[src/rtl/sw_affine_engine.sv]
// Smith-Waterman local-alignment engine, affine gaps, saturating scores.
// Scans one DP cell per cycle and reports the best score and its position.
//
// Ports:
//   clk          in   rising-edge clock
//   reset        in   asynchronous, active-high
//   valid        in   load beat qualifier (used in IDLE/LOAD only)
//   data_ref     in   2-bit reference symbol (A=0 C=1 G=2 T=3)
//   data_query   in   2-bit query symbol, used on the first QUERY_LEN beats
//   match_score  in   added to the diagonal on a symbol match
//   mismatch_pen in   subtracted from the diagonal on a mismatch
//   gap_open     in   cost of the first gap symbol
//   gap_ext      in   cost of each further gap symbol
//   busy         out  job in progress (LOAD after first beat, CALC, DONE)
//   finish       out  one-cycle pulse, results valid
//   max          out  best local score
//   pos_ref      out  1-based reference index of the best cell (0 if none)
//   pos_query    out  1-based query index of the best cell (0 if none)

module sw_affine_engine #(
    parameter int REF_LEN         = 64,
    parameter int QUERY_LEN       = 32,
    parameter int WIDTH_SCORE     = 8,
    parameter int WIDTH_PEN       = 4,
    parameter int WIDTH_POS_REF   = 7,
    parameter int WIDTH_POS_QUERY = 6
) (
    input  logic                       clk,
    input  logic                       reset,
    input  logic                       valid,
    input  logic [1:0]                 data_ref,
    input  logic [1:0]                 data_query,
    input  logic [WIDTH_PEN-1:0]       match_score,
    input  logic [WIDTH_PEN-1:0]       mismatch_pen,
    input  logic [WIDTH_PEN-1:0]       gap_open,
    input  logic [WIDTH_PEN-1:0]       gap_ext,
    output logic                       busy,
    output logic                       finish,
    output logic [WIDTH_SCORE-1:0]     max,
    output logic [WIDTH_POS_REF-1:0]   pos_ref,
    output logic [WIDTH_POS_QUERY-1:0] pos_query
);

    localparam int WI = (REF_LEN > 1) ? $clog2(REF_LEN) : 1;
    localparam int WJ = (QUERY_LEN > 1) ? $clog2(QUERY_LEN) : 1;
    // Arithmetic width: one bit above the wider operand so a
    // saturating add can see its own overflow.
    localparam int WW =
        ((WIDTH_SCORE > WIDTH_PEN) ? WIDTH_SCORE : WIDTH_PEN) + 1;

    localparam logic [WIDTH_SCORE-1:0] SMAX   = '1;
    localparam logic [WI-1:0]          I_LAST = WI'(REF_LEN - 1);
    localparam logic [WJ-1:0]          J_LAST = WJ'(QUERY_LEN - 1);

    typedef enum logic [1:0] {
        S_IDLE,
        S_LOAD,
        S_CALC,
        S_DONE
    } state_t;

    // ------------------------------------------------------------
    // Saturating helpers
    // ------------------------------------------------------------
    function automatic logic [WIDTH_SCORE-1:0] f_sat_add(
        input logic [WIDTH_SCORE-1:0] a,
        input logic [WIDTH_PEN-1:0]   b
    );
        logic [WW-1:0] s;
        s = WW'(a) + WW'(b);
        if (s > WW'(SMAX))
            return SMAX;
        return s[WIDTH_SCORE-1:0];
    endfunction

    function automatic logic [WIDTH_SCORE-1:0] f_sat_sub(
        input logic [WIDTH_SCORE-1:0] a,
        input logic [WIDTH_PEN-1:0]   b
    );
        if (WW'(a) > WW'(b))
            return WIDTH_SCORE'(WW'(a) - WW'(b));
        return '0;
    endfunction

    function automatic logic [WIDTH_SCORE-1:0] f_max2(
        input logic [WIDTH_SCORE-1:0] a,
        input logic [WIDTH_SCORE-1:0] b
    );
        return (a > b) ? a : b;
    endfunction

    // ------------------------------------------------------------
    // State
    // ------------------------------------------------------------
    state_t                   r_state;
    logic [WI-1:0]            r_cnt;
    logic [WI-1:0]            r_i;
    logic [WJ-1:0]            r_j;

    logic [WIDTH_PEN-1:0]     r_match;
    logic [WIDTH_PEN-1:0]     r_mis;
    logic [WIDTH_PEN-1:0]     r_gopen;
    logic [WIDTH_PEN-1:0]     r_gext;

    logic [WIDTH_SCORE-1:0]   r_hleft;
    logic [WIDTH_SCORE-1:0]   r_eleft;
    logic [WIDTH_SCORE-1:0]   r_hdiag;

    logic [WIDTH_SCORE-1:0]   r_best;
    logic [WIDTH_POS_REF-1:0] r_bi;
    logic [WIDTH_POS_QUERY-1:0] r_bj;

    logic [1:0]               r_ref   [REF_LEN];
    logic [1:0]               r_query [QUERY_LEN];
    logic [WIDTH_SCORE-1:0]   r_hrow  [QUERY_LEN];
    logic [WIDTH_SCORE-1:0]   r_frow  [QUERY_LEN];

    // ------------------------------------------------------------
    // Load path
    // ------------------------------------------------------------
    logic w_beat;
    logic w_wr_q;

    assign w_beat = valid &&
                    ((r_state == S_IDLE) || (r_state == S_LOAD));
    assign w_wr_q = (int'(r_cnt) < QUERY_LEN);

    // ------------------------------------------------------------
    // Cell datapath: H(i,j), E(i,j), F(i,j) for the current (r_i, r_j)
    // ------------------------------------------------------------
    logic [WIDTH_SCORE-1:0]     w_hup;
    logic [WIDTH_SCORE-1:0]     w_fup;
    logic [WIDTH_SCORE-1:0]     w_hl;
    logic [WIDTH_SCORE-1:0]     w_el;
    logic [WIDTH_SCORE-1:0]     w_hd;
    logic [WIDTH_SCORE-1:0]     w_e;
    logic [WIDTH_SCORE-1:0]     w_f;
    logic [WIDTH_SCORE-1:0]     w_d;
    logic [WIDTH_SCORE-1:0]     w_h;
    logic                       w_match;
    logic                       w_better;
    logic                       w_last;
    logic [WIDTH_POS_REF-1:0]   w_pi;
    logic [WIDTH_POS_QUERY-1:0] w_pj;

    // Row 1 sees a zero row above; column 1 sees zero left and
    // diagonal, so stale buffer contents never leak into a new job.
    assign w_hup = (r_i == '0) ? '0 : r_hrow[r_j];
    assign w_fup = (r_i == '0) ? '0 : r_frow[r_j];
    assign w_hl  = (r_j == '0) ? '0 : r_hleft;
    assign w_el  = (r_j == '0) ? '0 : r_eleft;
    assign w_hd  = (r_j == '0) ? '0 : r_hdiag;

    assign w_e = f_max2(f_sat_sub(w_hl, r_gopen),
                        f_sat_sub(w_el, r_gext));
    assign w_f = f_max2(f_sat_sub(w_hup, r_gopen),
                        f_sat_sub(w_fup, r_gext));

    assign w_match = (r_ref[r_i] == r_query[r_j]);
    assign w_d     = w_match ? f_sat_add(w_hd, r_match)
                             : f_sat_sub(w_hd, r_mis);

    // Unsigned values are never below 0, so the 0 term is implicit.
    assign w_h = f_max2(w_d, f_max2(w_e, w_f));

    // Strictly greater keeps the earliest cell on ties.
    assign w_better = (w_h > r_best);
    assign w_last   = (r_i == I_LAST) && (r_j == J_LAST);
    assign w_pi     = WIDTH_POS_REF'(r_i) + WIDTH_POS_REF'(1);
    assign w_pj     = WIDTH_POS_QUERY'(r_j) + WIDTH_POS_QUERY'(1);

    // ------------------------------------------------------------
    // Symbol and row buffers (no reset needed)
    // ------------------------------------------------------------
    always_ff @(posedge clk) begin
        if (w_beat) begin
            r_ref[r_cnt] <= data_ref;
            if (w_wr_q)
                r_query[r_cnt[WJ-1:0]] <= data_query;
        end
        if (r_state == S_CALC) begin
            r_hrow[r_j] <= w_h;
            r_frow[r_j] <= w_f;
        end
    end

    // ------------------------------------------------------------
    // Control FSM with registered outputs
    // ------------------------------------------------------------
    always_ff @(posedge clk or posedge reset) begin
        if (reset) begin
            r_state   <= S_IDLE;
            r_cnt     <= '0;
            r_i       <= '0;
            r_j       <= '0;
            r_match   <= '0;
            r_mis     <= '0;
            r_gopen   <= '0;
            r_gext    <= '0;
            r_hleft   <= '0;
            r_eleft   <= '0;
            r_hdiag   <= '0;
            r_best    <= '0;
            r_bi      <= '0;
            r_bj      <= '0;
            busy      <= 1'b0;
            finish    <= 1'b0;
            max       <= '0;
            pos_ref   <= '0;
            pos_query <= '0;
        end else begin
            finish <= 1'b0;
            unique case (r_state)
                S_IDLE, S_LOAD: begin
                    if (valid) begin
                        if (r_state == S_IDLE) begin
                            r_match <= match_score;
                            r_mis   <= mismatch_pen;
                            r_gopen <= gap_open;
                            r_gext  <= gap_ext;
                            r_best  <= '0;
                            r_bi    <= '0;
                            r_bj    <= '0;
                            r_i     <= '0;
                            r_j     <= '0;
                            busy    <= 1'b1;
                        end
                        if (r_cnt == I_LAST) begin
                            r_cnt   <= '0;
                            r_state <= S_CALC;
                        end else begin
                            r_cnt   <= r_cnt + 1'b1;
                            r_state <= S_LOAD;
                        end
                    end
                end

                S_CALC: begin
                    r_hleft <= w_h;
                    r_eleft <= w_e;
                    // H(i-1,j) becomes the diagonal of cell (i,j+1).
                    r_hdiag <= w_hup;
                    if (w_better) begin
                        r_best <= w_h;
                        r_bi   <= w_pi;
                        r_bj   <= w_pj;
                    end
                    if (r_j == J_LAST) begin
                        r_j <= '0;
                        if (r_i == I_LAST)
                            r_i <= '0;
                        else
                            r_i <= r_i + 1'b1;
                    end else begin
                        r_j <= r_j + 1'b1;
                    end
                    // Publish including the final cell's contribution.
                    if (w_last) begin
                        r_state   <= S_DONE;
                        finish    <= 1'b1;
                        max       <= w_better ? w_h  : r_best;
                        pos_ref   <= w_better ? w_pi : r_bi;
                        pos_query <= w_better ? w_pj : r_bj;
                    end
                end

                S_DONE: begin
                    busy    <= 1'b0;
                    r_state <= S_IDLE;
                end

                default: begin
                    r_state <= S_IDLE;
                end
            endcase
        end
    end

endmodule

[config.mk]
export PLATFORM = asap7
export DESIGN_NAME = sw_affine_engine
export DESIGN_NICKNAME = d
export VERILOG_FILES = /design/src/rtl/sw_affine_engine.sv
export SDC_FILE = /design/constraint.sdc
export NUM_CORES = 1
export LEC_CHECK = 0
export BUFFER_PORTS_ARGS = -buffer_cell BUFx2_ASAP7_75t_R
export CORE_UTILIZATION = 55
export CORNER = BC
export DETAILED_ROUTE_END_ITERATION = 8
export PLACE_DENSITY = 0.71
export REMOVE_ABC_BUFFERS = 1
export SYNTH_ARGS = -nofsm -noshare
export SYNTH_HDL_FRONTEND = slang
export SYNTH_SLANG_ARGS = --single-unit
[constraint.sdc]
# times in ps, capacitances in fF
create_clock -name clk -period 1140 [get_ports clk]
set_input_delay 228 -clock clk [delete_from_list [all_inputs] [get_ports clk]]
set_output_delay 228 -clock clk [all_outputs]
set_load 5 [all_outputs]
Word-level counts from Yosys, hierarchy flattened
Memory sizes are Yosys's and may differ from the RTL's.
Index checks and enable logic that the tools add are counted.
{"block": "word_totals", "regBits": 103, "latch_bits": 0, "ramBits": 704, "romBits": 0, "inputBits": 23, "output_inout_bits": 23, "wordCells": 137, "n_memories": 4}
{"memory": "r_frow", "words": 32, "width": 8, "read_ports": 1, "rd_ports_with_merged_regs": 0, "wr": 1, "line_no": "116", "text": "logic [WIDTH_SCORE-1:0] r_frow [QUERY_LEN];"}
{"memory": "r_hrow", "words": 32, "width": 8, "read_ports": 1, "rd_ports_with_merged_regs": 0, "wr": 1, "line_no": "115", "text": "logic [WIDTH_SCORE-1:0] r_hrow [QUERY_LEN];"}
{"memory": "r_ref", "words": 64, "width": 2, "read_ports": 1, "rd_ports_with_merged_regs": 0, "wr": 1, "line_no": "113", "text": "logic [1:0] r_ref [REF_LEN];"}
{"memory": "r_query", "words": 32, "width": 2, "read_ports": 1, "rd_ports_with_merged_regs": 0, "wr": 1, "line_no": "114", "text": "logic [1:0] r_query [QUERY_LEN];"}
{"block": "classes", "n_addsub": 11, "mul": 0, "div_mod_pow": 0, "n_lt_le_gt_ge": 12, "n_eq_ne": 11, "shift": 0, "n_mux": 64, "n_bitwise": 0, "reduce_logical": 16}
{"operator": "$mux W8", "n": 25}
{"operator": "$gt A8 B4 Y1", "n": 5}
{"operator": "$gt A8 B8 Y1", "n": 5}
{"operator": "$sub A8 B4 Y8", "n": 5}
{"operator": "$mux W6", "n": 6}
{"operator": "$pmux W6 S2", "n": 2}
{"operator": "$mux W7", "n": 3}
{"operator": "$mux W1", "n": 17}
{"operator": "$pmux W8 S2", "n": 1}
{"operator": "$mux W5", "n": 3}
{"operator": "$pmux W7 S2", "n": 1}
{"operator": "$add A6 B1 Y6 const B", "n": 2}
{"operator": "$eq A6 B6 Y1 const B", "n": 2}
{"operator": "$pmux W5 S2", "n": 1}
{"operator": "$add A8 B4 Y9", "n": 1}
{"operator": "$gt A9 B8 Y1 const B", "n": 1}
{"operator": "$reduce_and A3 Y1", "n": 3}
{"operator": "$add A6 B1 Y7 const B", "n": 1}
{"operator": "$add A5 B1 Y6 const B", "n": 1}
{"operator": "$logic_not A6 Y1", "n": 1}
{"operator": "$lt A6 B6 Y1 const B", "n": 1}
{"operator": "$mux W2", "n": 3}
{"operator": "$ne A2 B2 Y1 const B", "n": 3}
{"operator": "$pmux W2 S3", "n": 1}
{"operator": "15 further kinds", "n": 20}

Depth between registers and ports, before layout
Gate-level depths: netlist of the first run.
{"block": "depth", "word_depth": 14, "mapped_depth": 44, "ltp_nobuf": 31}

Worst setup path before layout of the first run
OpenSTA, ideal clock, no wires.
{"block": "synth_timing", "kind": "flip-flop to flip-flop", "start": "register r_j[1]", "end": "register max[0]", "setup_ps": 14.9, "arrival_ps": 982.7, "required_time_ps": 1125.1, "setup_slack_ps": 142.4, "path_stages_with_launch": 39, "path_buffers": 8, "path_cell_list": "DFFASRHQNx1 > BUFx3 > BUFx3 > BUFx3 > AND5x1 > BUFx2 > BUFx2 > BUFx2 > BUFx2 > OR2x2 > FAx1 > INVx1 > AO221x1 > AOI21x1 > AO21x1 > AO21x1 > NAND2x1 > AO32x1 > [3 not listed] > NAND2x1 > AO21x1 > OR3x1 > AND4x1 > OR5x1 > OA211x2 > OR3x1 > AO21x1 > MAJx2 > OA211x2 > AO211x2 > OA211x2 > MAJx2 > AO21x1 > AO21x1 > NOR2x1 > BUFx3 > AO221x1"}
{"block": "synth_via", "elab_chain_len": 13, "word_cells_on_any_way": 53, "cone_classes": "6 x add/sub; 11 x order compare; 2 x eq/ne; 28 x mux; 3 x reduce/logical; 3 x memory"}
{"element": "start: declaration", "line_no": "98", "text": "logic [WJ-1:0] r_j;"}
{"element": "start signal: assignment", "line_no": "255", "text": "r_j <= r_j + 1'b1;"}
{"element": "$mem_v2 Z32 W8 (tied with other cells)"}
{"element": "$mux W8 (on tied branches)"}
{"element": "$sub A8 B4 Y8 / $gt A8 B4 Y1 (equally long branches)", "line_no": "81, 80"}
{"element": "$mux W8 / $mux W1 (equally long branches)", "line_no": "80", "text": "if (WW'(a) > WW'(b))"}
{"element": "$mux W8", "line_no": "82", "text": "return '0;"}
{"element": "$gt A8 B8 Y1", "line_no": "89", "text": "return (a > b) ? a : b;"}
{"element": "$mux W8", "line_no": "89"}
{"element": "$gt A8 B8 Y1", "line_no": "89"}
{"element": "$mux W8", "line_no": "89"}
{"element": "$gt A8 B8 Y1", "line_no": "89"}
{"element": "$mux W8", "line_no": "89"}
{"element": "$gt A8 B8 Y1", "line_no": "167", "text": "assign w_better = (w_h > r_best);"}
{"element": "$mux W8"}
{"element": "end signal: assignment", "line_no": "261", "text": "max <= w_better ? w_h : r_best;"}
{"element": "end: declaration", "line_no": "39", "text": "output logic [WIDTH_SCORE-1:0] max,"}
Several ways; a longest one is shown, not always the timed one. The select of a mux whose other input is x is not followed.
A chain may end at the register's enable or synchronous reset.

Final worst setup path of the first run
{"block": "layout_timing", "start": "register r_j[1]", "end": "register r_best[3]"}
{"block": "layout_via", "elab_chain_len": 14, "word_cells_on_any_way": 51, "cone_classes": "6 x add/sub; 11 x order compare; 1 x eq/ne; 29 x mux; 1 x reduce/logical; 3 x memory"}
{"element": "$mem_v2 Z32 W8 (tied with other cells)"}
{"element": "$mux W8 (on tied branches)"}
{"element": "$sub A8 B4 Y8 / $gt A8 B4 Y1 (equally long branches)", "line_no": "81, 80"}
{"element": "$mux W8 / $mux W1 (equally long branches)", "line_no": "80"}
{"element": "$mux W8", "line_no": "82"}
{"element": "$gt A8 B8 Y1", "line_no": "89"}
{"element": "$mux W8", "line_no": "89"}
{"element": "$gt A8 B8 Y1", "line_no": "89"}
{"element": "$mux W8", "line_no": "89"}
{"element": "$gt A8 B8 Y1", "line_no": "89"}
{"element": "$mux W8 (*)", "line_no": "89"}
{"element": "$gt A8 B8 Y1", "line_no": "167"}
{"element": "$mux W8 (*)", "line_no": "243", "text": "if (w_better) begin"}
{"element": "$pmux W8 S2 (*)", "line_no": "213", "text": "unique case (r_state)"}
{"element": "end signal: assignment", "line_no": "244", "text": "r_best <= w_h;"}
{"element": "end: declaration", "line_no": "109", "text": "logic [WIDTH_SCORE-1:0] r_best;"}
Mark *: on every way between the ends. The rest lies on a longest branch, timed or not. The select of a mux whose other input is x is not followed.

==> flow_summary.toml, run 1 <==
[outcome]
status = "finished clean"

[cells_and_area]
area_growth_syn_to_layout_pct = 1.92
nets = 4972
drive_gt1_share_pct = 27.9
final_area_sq_um = 648
finish.utilization_pct = 56.5
final_cell_mix = "DFFHQNx1, NAND2x1, AO21x1"
num-fill-cells = 6018
antenna_cells = 0
register_area_sq_um = 244
multi_input_area_sq_um = 342
layout_commonest_cell = "DFFHQNx1"

[power_and_ir_drop]
max-vdd-ir-drop_uv = 1570
clock_power_share_pct = 45.3
seqPwrFrac_pct = 54.0
power_density_nw_per_um2 = 2900
leakagePower_uw = 0.461
swShare_pct = 21.7
netSwitchingPower_uw = 407
combPwrFrac_pct = 0.7
power.internal_uw = 1470

[setup_path]
worstSetupPathType = "flip-flop to flip-flop"
start_kind = "flip-flop"
end_kind = "flip-flop"
crit_required_ps = 1208
cpPeakStageDelay_ps = 70
critPathSlowestCell = "DFFASRHQNx1"
reg2regPathDepth = 32
critPathArrivalTime_ps = 1183
path_max_fanout = 42

[routing]
vias_per_cell = 8.69
wl_per_cell_um = 2.97
drc = 0
wl_um = 15700
dr.pass1.iters = 4
dr_total_vias = 45900
drt_iter0_markers = 1270
postRouteAntennaNets = 0

[clocking]
cts_resized = 0
clock-root-buffer = "BUFx8"
cts_setup_buffers = 0
clock_sinks = 807
clkSlewWorstSetupHoldPaths_ps = 14
insertion_delay_ps = 81
cts_tree = "built"
cts_buffers = 43
clockBufferDepth = 3
h-tree-depth = 2
postCtsHoldBufs = 0

[worst_hold_path]
hold_path.class = "flip-flop to flip-flop"
hold_depth = 1

[yosys]
syn_area_sq_um = 636
synthFlopType = "DFFHQNx1"
yosys_warnings = 1
yosysSeqAreaShare_pct = 38.4
postSynthCellCount = 5074
syn_avg_cell_area_sq_um = 0.125
synthArstFlopShare_pct = 12.8
ys_types = 53
ys_seq_elements = 807

[place]
globalplace.congestion = 0.605
dpl.hpwl_um = 10200
io_buffer_count = 45
placed_area_sq_um = 628
pre_cts_slack_ps = 56.7

[floorplan]
die-area_sq_um = 1300
coreArea_sq_um = 1150
initial_core_util_pct = 55.4
die_h_um = 36.0
die_w_um = 36.0
rows = 125
ioPinCount = 46

[sta]
fin_crit_ps = 1115
max_freq_mhz = 897
setup_viol = 0
period_share_pct = 97.8
slew_viol_final = 0
finalSetupTns_ps = 0
fin_skew_ps = 10.8
hold_viol_final = 0
rsz0062_at_grt = "false"
worst_pin_slew_ps = 228
maxSlewHeadroom_pct = 28.8
fin_ws_ps = 25.3

[grt]
grt_pass1_vias = 38600
grt_pass1_wl_um = 22800
grt_max_degree = 99
grt.overflow.total = 0
track_usage_pct = 14.0

[run]
max_cap_viol_count = 0
per-stage QoR:
stage	hold slack (ps)	total power (uW)	std cells
2_1_floorplan	36.5	1060	4780
3_3_place_gp	37.7	1070	5207
3_5_place_dp	37.7	1070	5207
4_1_cts	38.0	1880	5285
5_1_grt	39.5	1910	5285
6_report	38.0	1880	5285
cell families after synthesis:
logic type / Yosys count / share of synthesized area [%]
AO/OA/AOI/OAI: 1739 / 28.9
XOR/XNOR: 58 / 1.47
adder cells (fa/ha/maj): 21 / 0.548
buffers and inverters: 821 / 7.78
flip-flops: 807 / 38.4
other: 1 / 0.00688
AND/OR/NAND/NOR: 1627 / 22.8
metal layers:
metal / up-vias / routed length [um] / GRT usage [%]
M7: - / 3 / 0.0255
M6: 4 / 11 / 0.0667
M5: 10 / 291 / 1.90
M4: 254 / 1910 / 3.11
M3: 3197 / 7590 / 28.3
M2: 25600 / 5910 / 34.5
M1: 16800 / - / -
critical path, delay by kind of cell (launching register included):
| kind | cells | cell delay [ps] |
|---|---|---|
| compound gates | 16 | 499 |
| simple gates | 12 | 364 |
| flops | 1 | 70 |
| buf+inv | 2 | 68 |
| fa+ha+maj | 1 | 26 |
| xor+xnor | 1 | 23 |
cell usage after synthesis, types with 7 or more instances:
master / number / share of area (%)
XNOR2x2: 44 / 1.1
BUFx3: 37 / 0.51
DFFASRHQNx1: 103 / 6.1
AO221x1: 45 / 1.0
OR5x1: 18 / 0.33
AND2x2: 162 / 2.2
OA31x2: 12 / 0.41
OA211x2: 256 / 4.7
OAI21x1: 35 / 0.64
OR2x2: 71 / 0.98
AND4x1: 27 / 0.43
BUFx6f: 14 / 0.32
OAI22x1: 7 / 0.16
OR3x1: 116 / 1.6
AO32x1: 42 / 0.77
INVx1: 423 / 2.9
AOI21x1: 21 / 0.39
AO21x1: 653 / 9.0
FAx1: 10 / 0.32
NOR2x1: 338 / 4.7
DFFHQNx1: 704 / 32
MAJx2: 11 / 0.23
OA21x2: 572 / 9.2
AO211x2: 16 / 0.59
NAND2x1: 696 / 9.6
AO22x1: 16 / 0.33
BUFx2: 339 / 3.9
AOI22x1: 13 / 0.30
AOI211x1: 23 / 0.63
AND3x1: 142 / 2.0
OR4x1: 31 / 0.50
XOR2x2: 11 / 0.28
power by group through the flow:
stage	Combinational (uW)	Clock, uW	Sequential [uW]
2_1_floorplan	5.69	0	1050
3_3_place_gp	12.6	0	1050
3_5_place_dp	12.5	0	1050
4_1_cts	12.5	850	1020
5_1_grt	13.5	879	1010
6_report	12.6	852	1020
layout make-up:
type                    count  area share [%]
flip-flops and latches    807            37.7
repair buffers            114            1.54
clock buffers              65            2.80
inverters                 425            2.88
multi-input cells        3445            52.8
clock inverters            13           0.203
tie cells                 103           0.695
well taps                 313            1.41
flip-flops by register name, summed over array words and instances (netlist names), 7 cells and up:
name	cells
max	8
pos_ref	7
r_best	8
r_bi	7
r_eleft	8
r_frow	256
r_hdiag	8
r_hleft	8
r_hrow	256
r_query	64
r_ref	128
path summary, 6_finish.rpt:
kind | start | end | slack [ps]
min in group asynchronous | reset | r_match[1] | 179
worst min register to register | r_frow[17][3] | r_frow[17][3] | 38
worst max-delay path | r_j[1] | r_best[3] | 25
worst max register to register | r_j[1] | r_best[3] | 25
worst min-delay path | r_frow[17][3] | r_frow[17][3] | 38
max in group asynchronous | reset | r_j[1] | 820
Power figures use the tool's default switching activity.
==> run 2: changes to the inputs <==
--- a/config.mk
+++ b/config.mk
@@ -5,6 +5,7 @@
 export SDC_FILE = /design/constraint.sdc
 export NUM_CORES = 1
 export LEC_CHECK = 0
+export ABC_AREA = 1
 export BUFFER_PORTS_ARGS = -buffer_cell BUFx2_ASAP7_75t_R
 export CORE_UTILIZATION = 55
 export CORNER = BC
==> flow_summary.toml, run 2 <==
[outcome]
status = "finished clean"

[cells_and_area]
drive_gt1_share_pct = 12.4
nets = 5295
antenna_cells = 0
final_cell_mix = "NOR2x1, DFFHQNx1, AO21x1"
final_area_sq_um = 673
top_regs = "r_frow: 256 flops, r_hrow: 256 flops, r_ref: 128 flops"
area_growth_syn_to_layout_pct = 2.02
layout_commonest_cell = "NOR2x1"
num-fill-cells = 6321

[floorplan]
coreArea_sq_um = 1190
die-area_sq_um = 1340
ioPinCount = 46
initial_core_util_pct = 55.6
rows = 127
die_h_um = 36.6
die_w_um = 36.6

[clocking]
cts_buffers = 43
insertion_delay_ps = 81
clockBufferDepth = 3
postCtsHoldBufs = 0
h-tree-depth = 2
cts_tree = "built"
clkSlewWorstSetupHoldPaths_ps = 15
clock-root-buffer = "BUFx8"
clock_sinks = 807

[routing]
vias_per_cell = 7.90
dr.pass1.iters = 4
wl_per_cell_um = 2.56
wl_um = 14400
drt_iter0_markers = 891
dr_total_vias = 44300
drc = 0
postRouteAntennaNets = 0

[sta]
fin_crit_ps = 1117
period_share_pct = 97.9
worst_pin_slew_ps = 239
hold_viol_final = 0
slew_viol_final = 0
fin_skew_ps = 10.9
max_freq_mhz = 896
maxSlewHeadroom_pct = 25.2
setup_viol = 0

[grt]
grt_pass1_vias = 38000
track_usage_pct = 12.6
grt.overflow.total = 0
grt_max_degree = 90
grt_pass1_wl_um = 21700

[yosys]
netlist_top_cells_count = "NOR2x1, DFFHQNx1, AO21x1, INVx1, NAND2x1"
synth_top_area_cell = "DFFHQNx1"
syn_area_sq_um = 659
syn_avg_cell_area_sq_um = 0.123
synth_area_leaders = "DFFHQNx1, NOR2x1, AO21x1, AOI21x1, DFFASRHQNx1"
ys_seq_elements = 807
synthFlopType = "DFFHQNx1"
postSynthCellCount = 5365
yosysMostFrequentCell = "NOR2x1"
ys_types = 43
yosysSeqAreaShare_pct = 37.1
synthArstFlopShare_pct = 12.8
synth_top_area_share_pct = 31.1
yosys_warnings = 1

[run]
max_cap_viol_count = 0

[setup_path]
critical_path.most_common_cell = "NAND2x1"
critPathArrivalTime_ps = 1176
path_max_fanout = 89
crit_required_ps = 1199
end_kind = "flip-flop"
cpPeakStageDelay_ps = 53
critPathSlowestCell = "DFFASRHQNx1"
start_kind = "flip-flop"
worstSetupPathType = "flip-flop to flip-flop"

[place]
placed_area_sq_um = 653
io_buffer_count = 45
globalplace.congestion = 0.590
dpl.hpwl_um = 9930

[worst_hold_path]
hold_path.class = "flip-flop to flip-flop"
## run 2: cell types whose count changed after synthesis, moves of 71 or more
cell,change
AND3x1,-71
AOI21x1,+393
INVx1,+191
NAND2x1,-256
NOR2x1,+591
OA211x2,-194
OA21x2,-475
OAI21x1,+285
OR3x1,-113
## run 2: path summary, 6_finish.rpt
path                            depth (start not counted)    from  slack (ps)          to
worst min-delay path                                    1  max[7]          40      max[7]
worst max-delay path                                   46  r_j[0]          23  pos_ref[0]
max in group asynchronous                               3   reset         875      r_j[0]
min in group asynchronous                               2   reset         161   r_best[7]
worst min register to register                          1  max[7]          40      max[7]
worst max register to register                         46  r_j[0]          23  pos_ref[0]
## run 2: cells by family (layout without fill, tap and decap cells)
group | Yosys count | in the layout | share of synthesized area [%]
AND/OR/NAND/NOR | 1774 | 1775 | 24.7
AO/OA/AOI/OAI | 1740 | 1740 | 28.1
buffers and inverters | 986 | 813 | 8.63
flip-flops | 807 | 807 | 37.1
XOR/XNOR | 47 | 47 | 1.14
adder cells (fa/ha/maj) | 10 | 10 | 0.310
other | 1 | 103 | 0.00664
## run 2: through the flow
| step | setup TNS (ps) | util [%] | instances | hold WS, ps | setup slack [ps] |
|---|---|---|---|---|---|
| floorplan | -637585 | - | 5112 | 36.9 | -1439 |
| global placement | 0 | 55.1 | 5525 | 39.6 | 17.7 |
| detailed placement | 0 | 55.1 | 5526 | 39.3 | 8.69 |
| CTS | 0 | 56.7 | 5604 | 39.4 | 2.82 |
| global route | -0.531 | 56.7 | 5613 | 41.0 | -0.219 |
| finish | 0 | 56.7 | 5613 | 39.6 | 23.4 |
## run 2: layout make-up
class                   instances  area [sq um]  area share, %
clock buffers                  62          16.8           2.50
clock inverters                16          1.62          0.241
inverters                     631          28.0           4.16
multi-input cells            3572           358           53.2
flip-flops and latches        807           244           36.3
well taps                     318          9.27           1.38
tie cells                     103          4.51          0.670
repair buffers                104          9.96           1.48
## run 2: metal layers
metal	track usage, %	wire length (um)	vias to the layer above
M2	32.3	5890	24900
M3	25.4	6960	2313
M5	1.37	210	0
M4	2.13	1310	168
M1	-	-	17000
M7	0	0	-
M6	0	0	0
## run 2: critical path, delay by kind of cell, from the launching register on
family                   cells  cell delay [ps]
buffers and inverters        7              184
AO/OA/AOI/OAI               13              278
AND/OR/NAND/NOR             25              467
adder cells (fa/ha/maj)      1               31
flip-flops                   1               53
## run 2: what timing repair did
item | CTS | global route
setup buffers | 0 | 7
endpoints found under the setup margin | 0 | 55
resized for setup | 0 | 1
Power of run 2 is not shown: default switching activity piles up to over one toggle a cycle in this logic, so the estimate is an artifact.
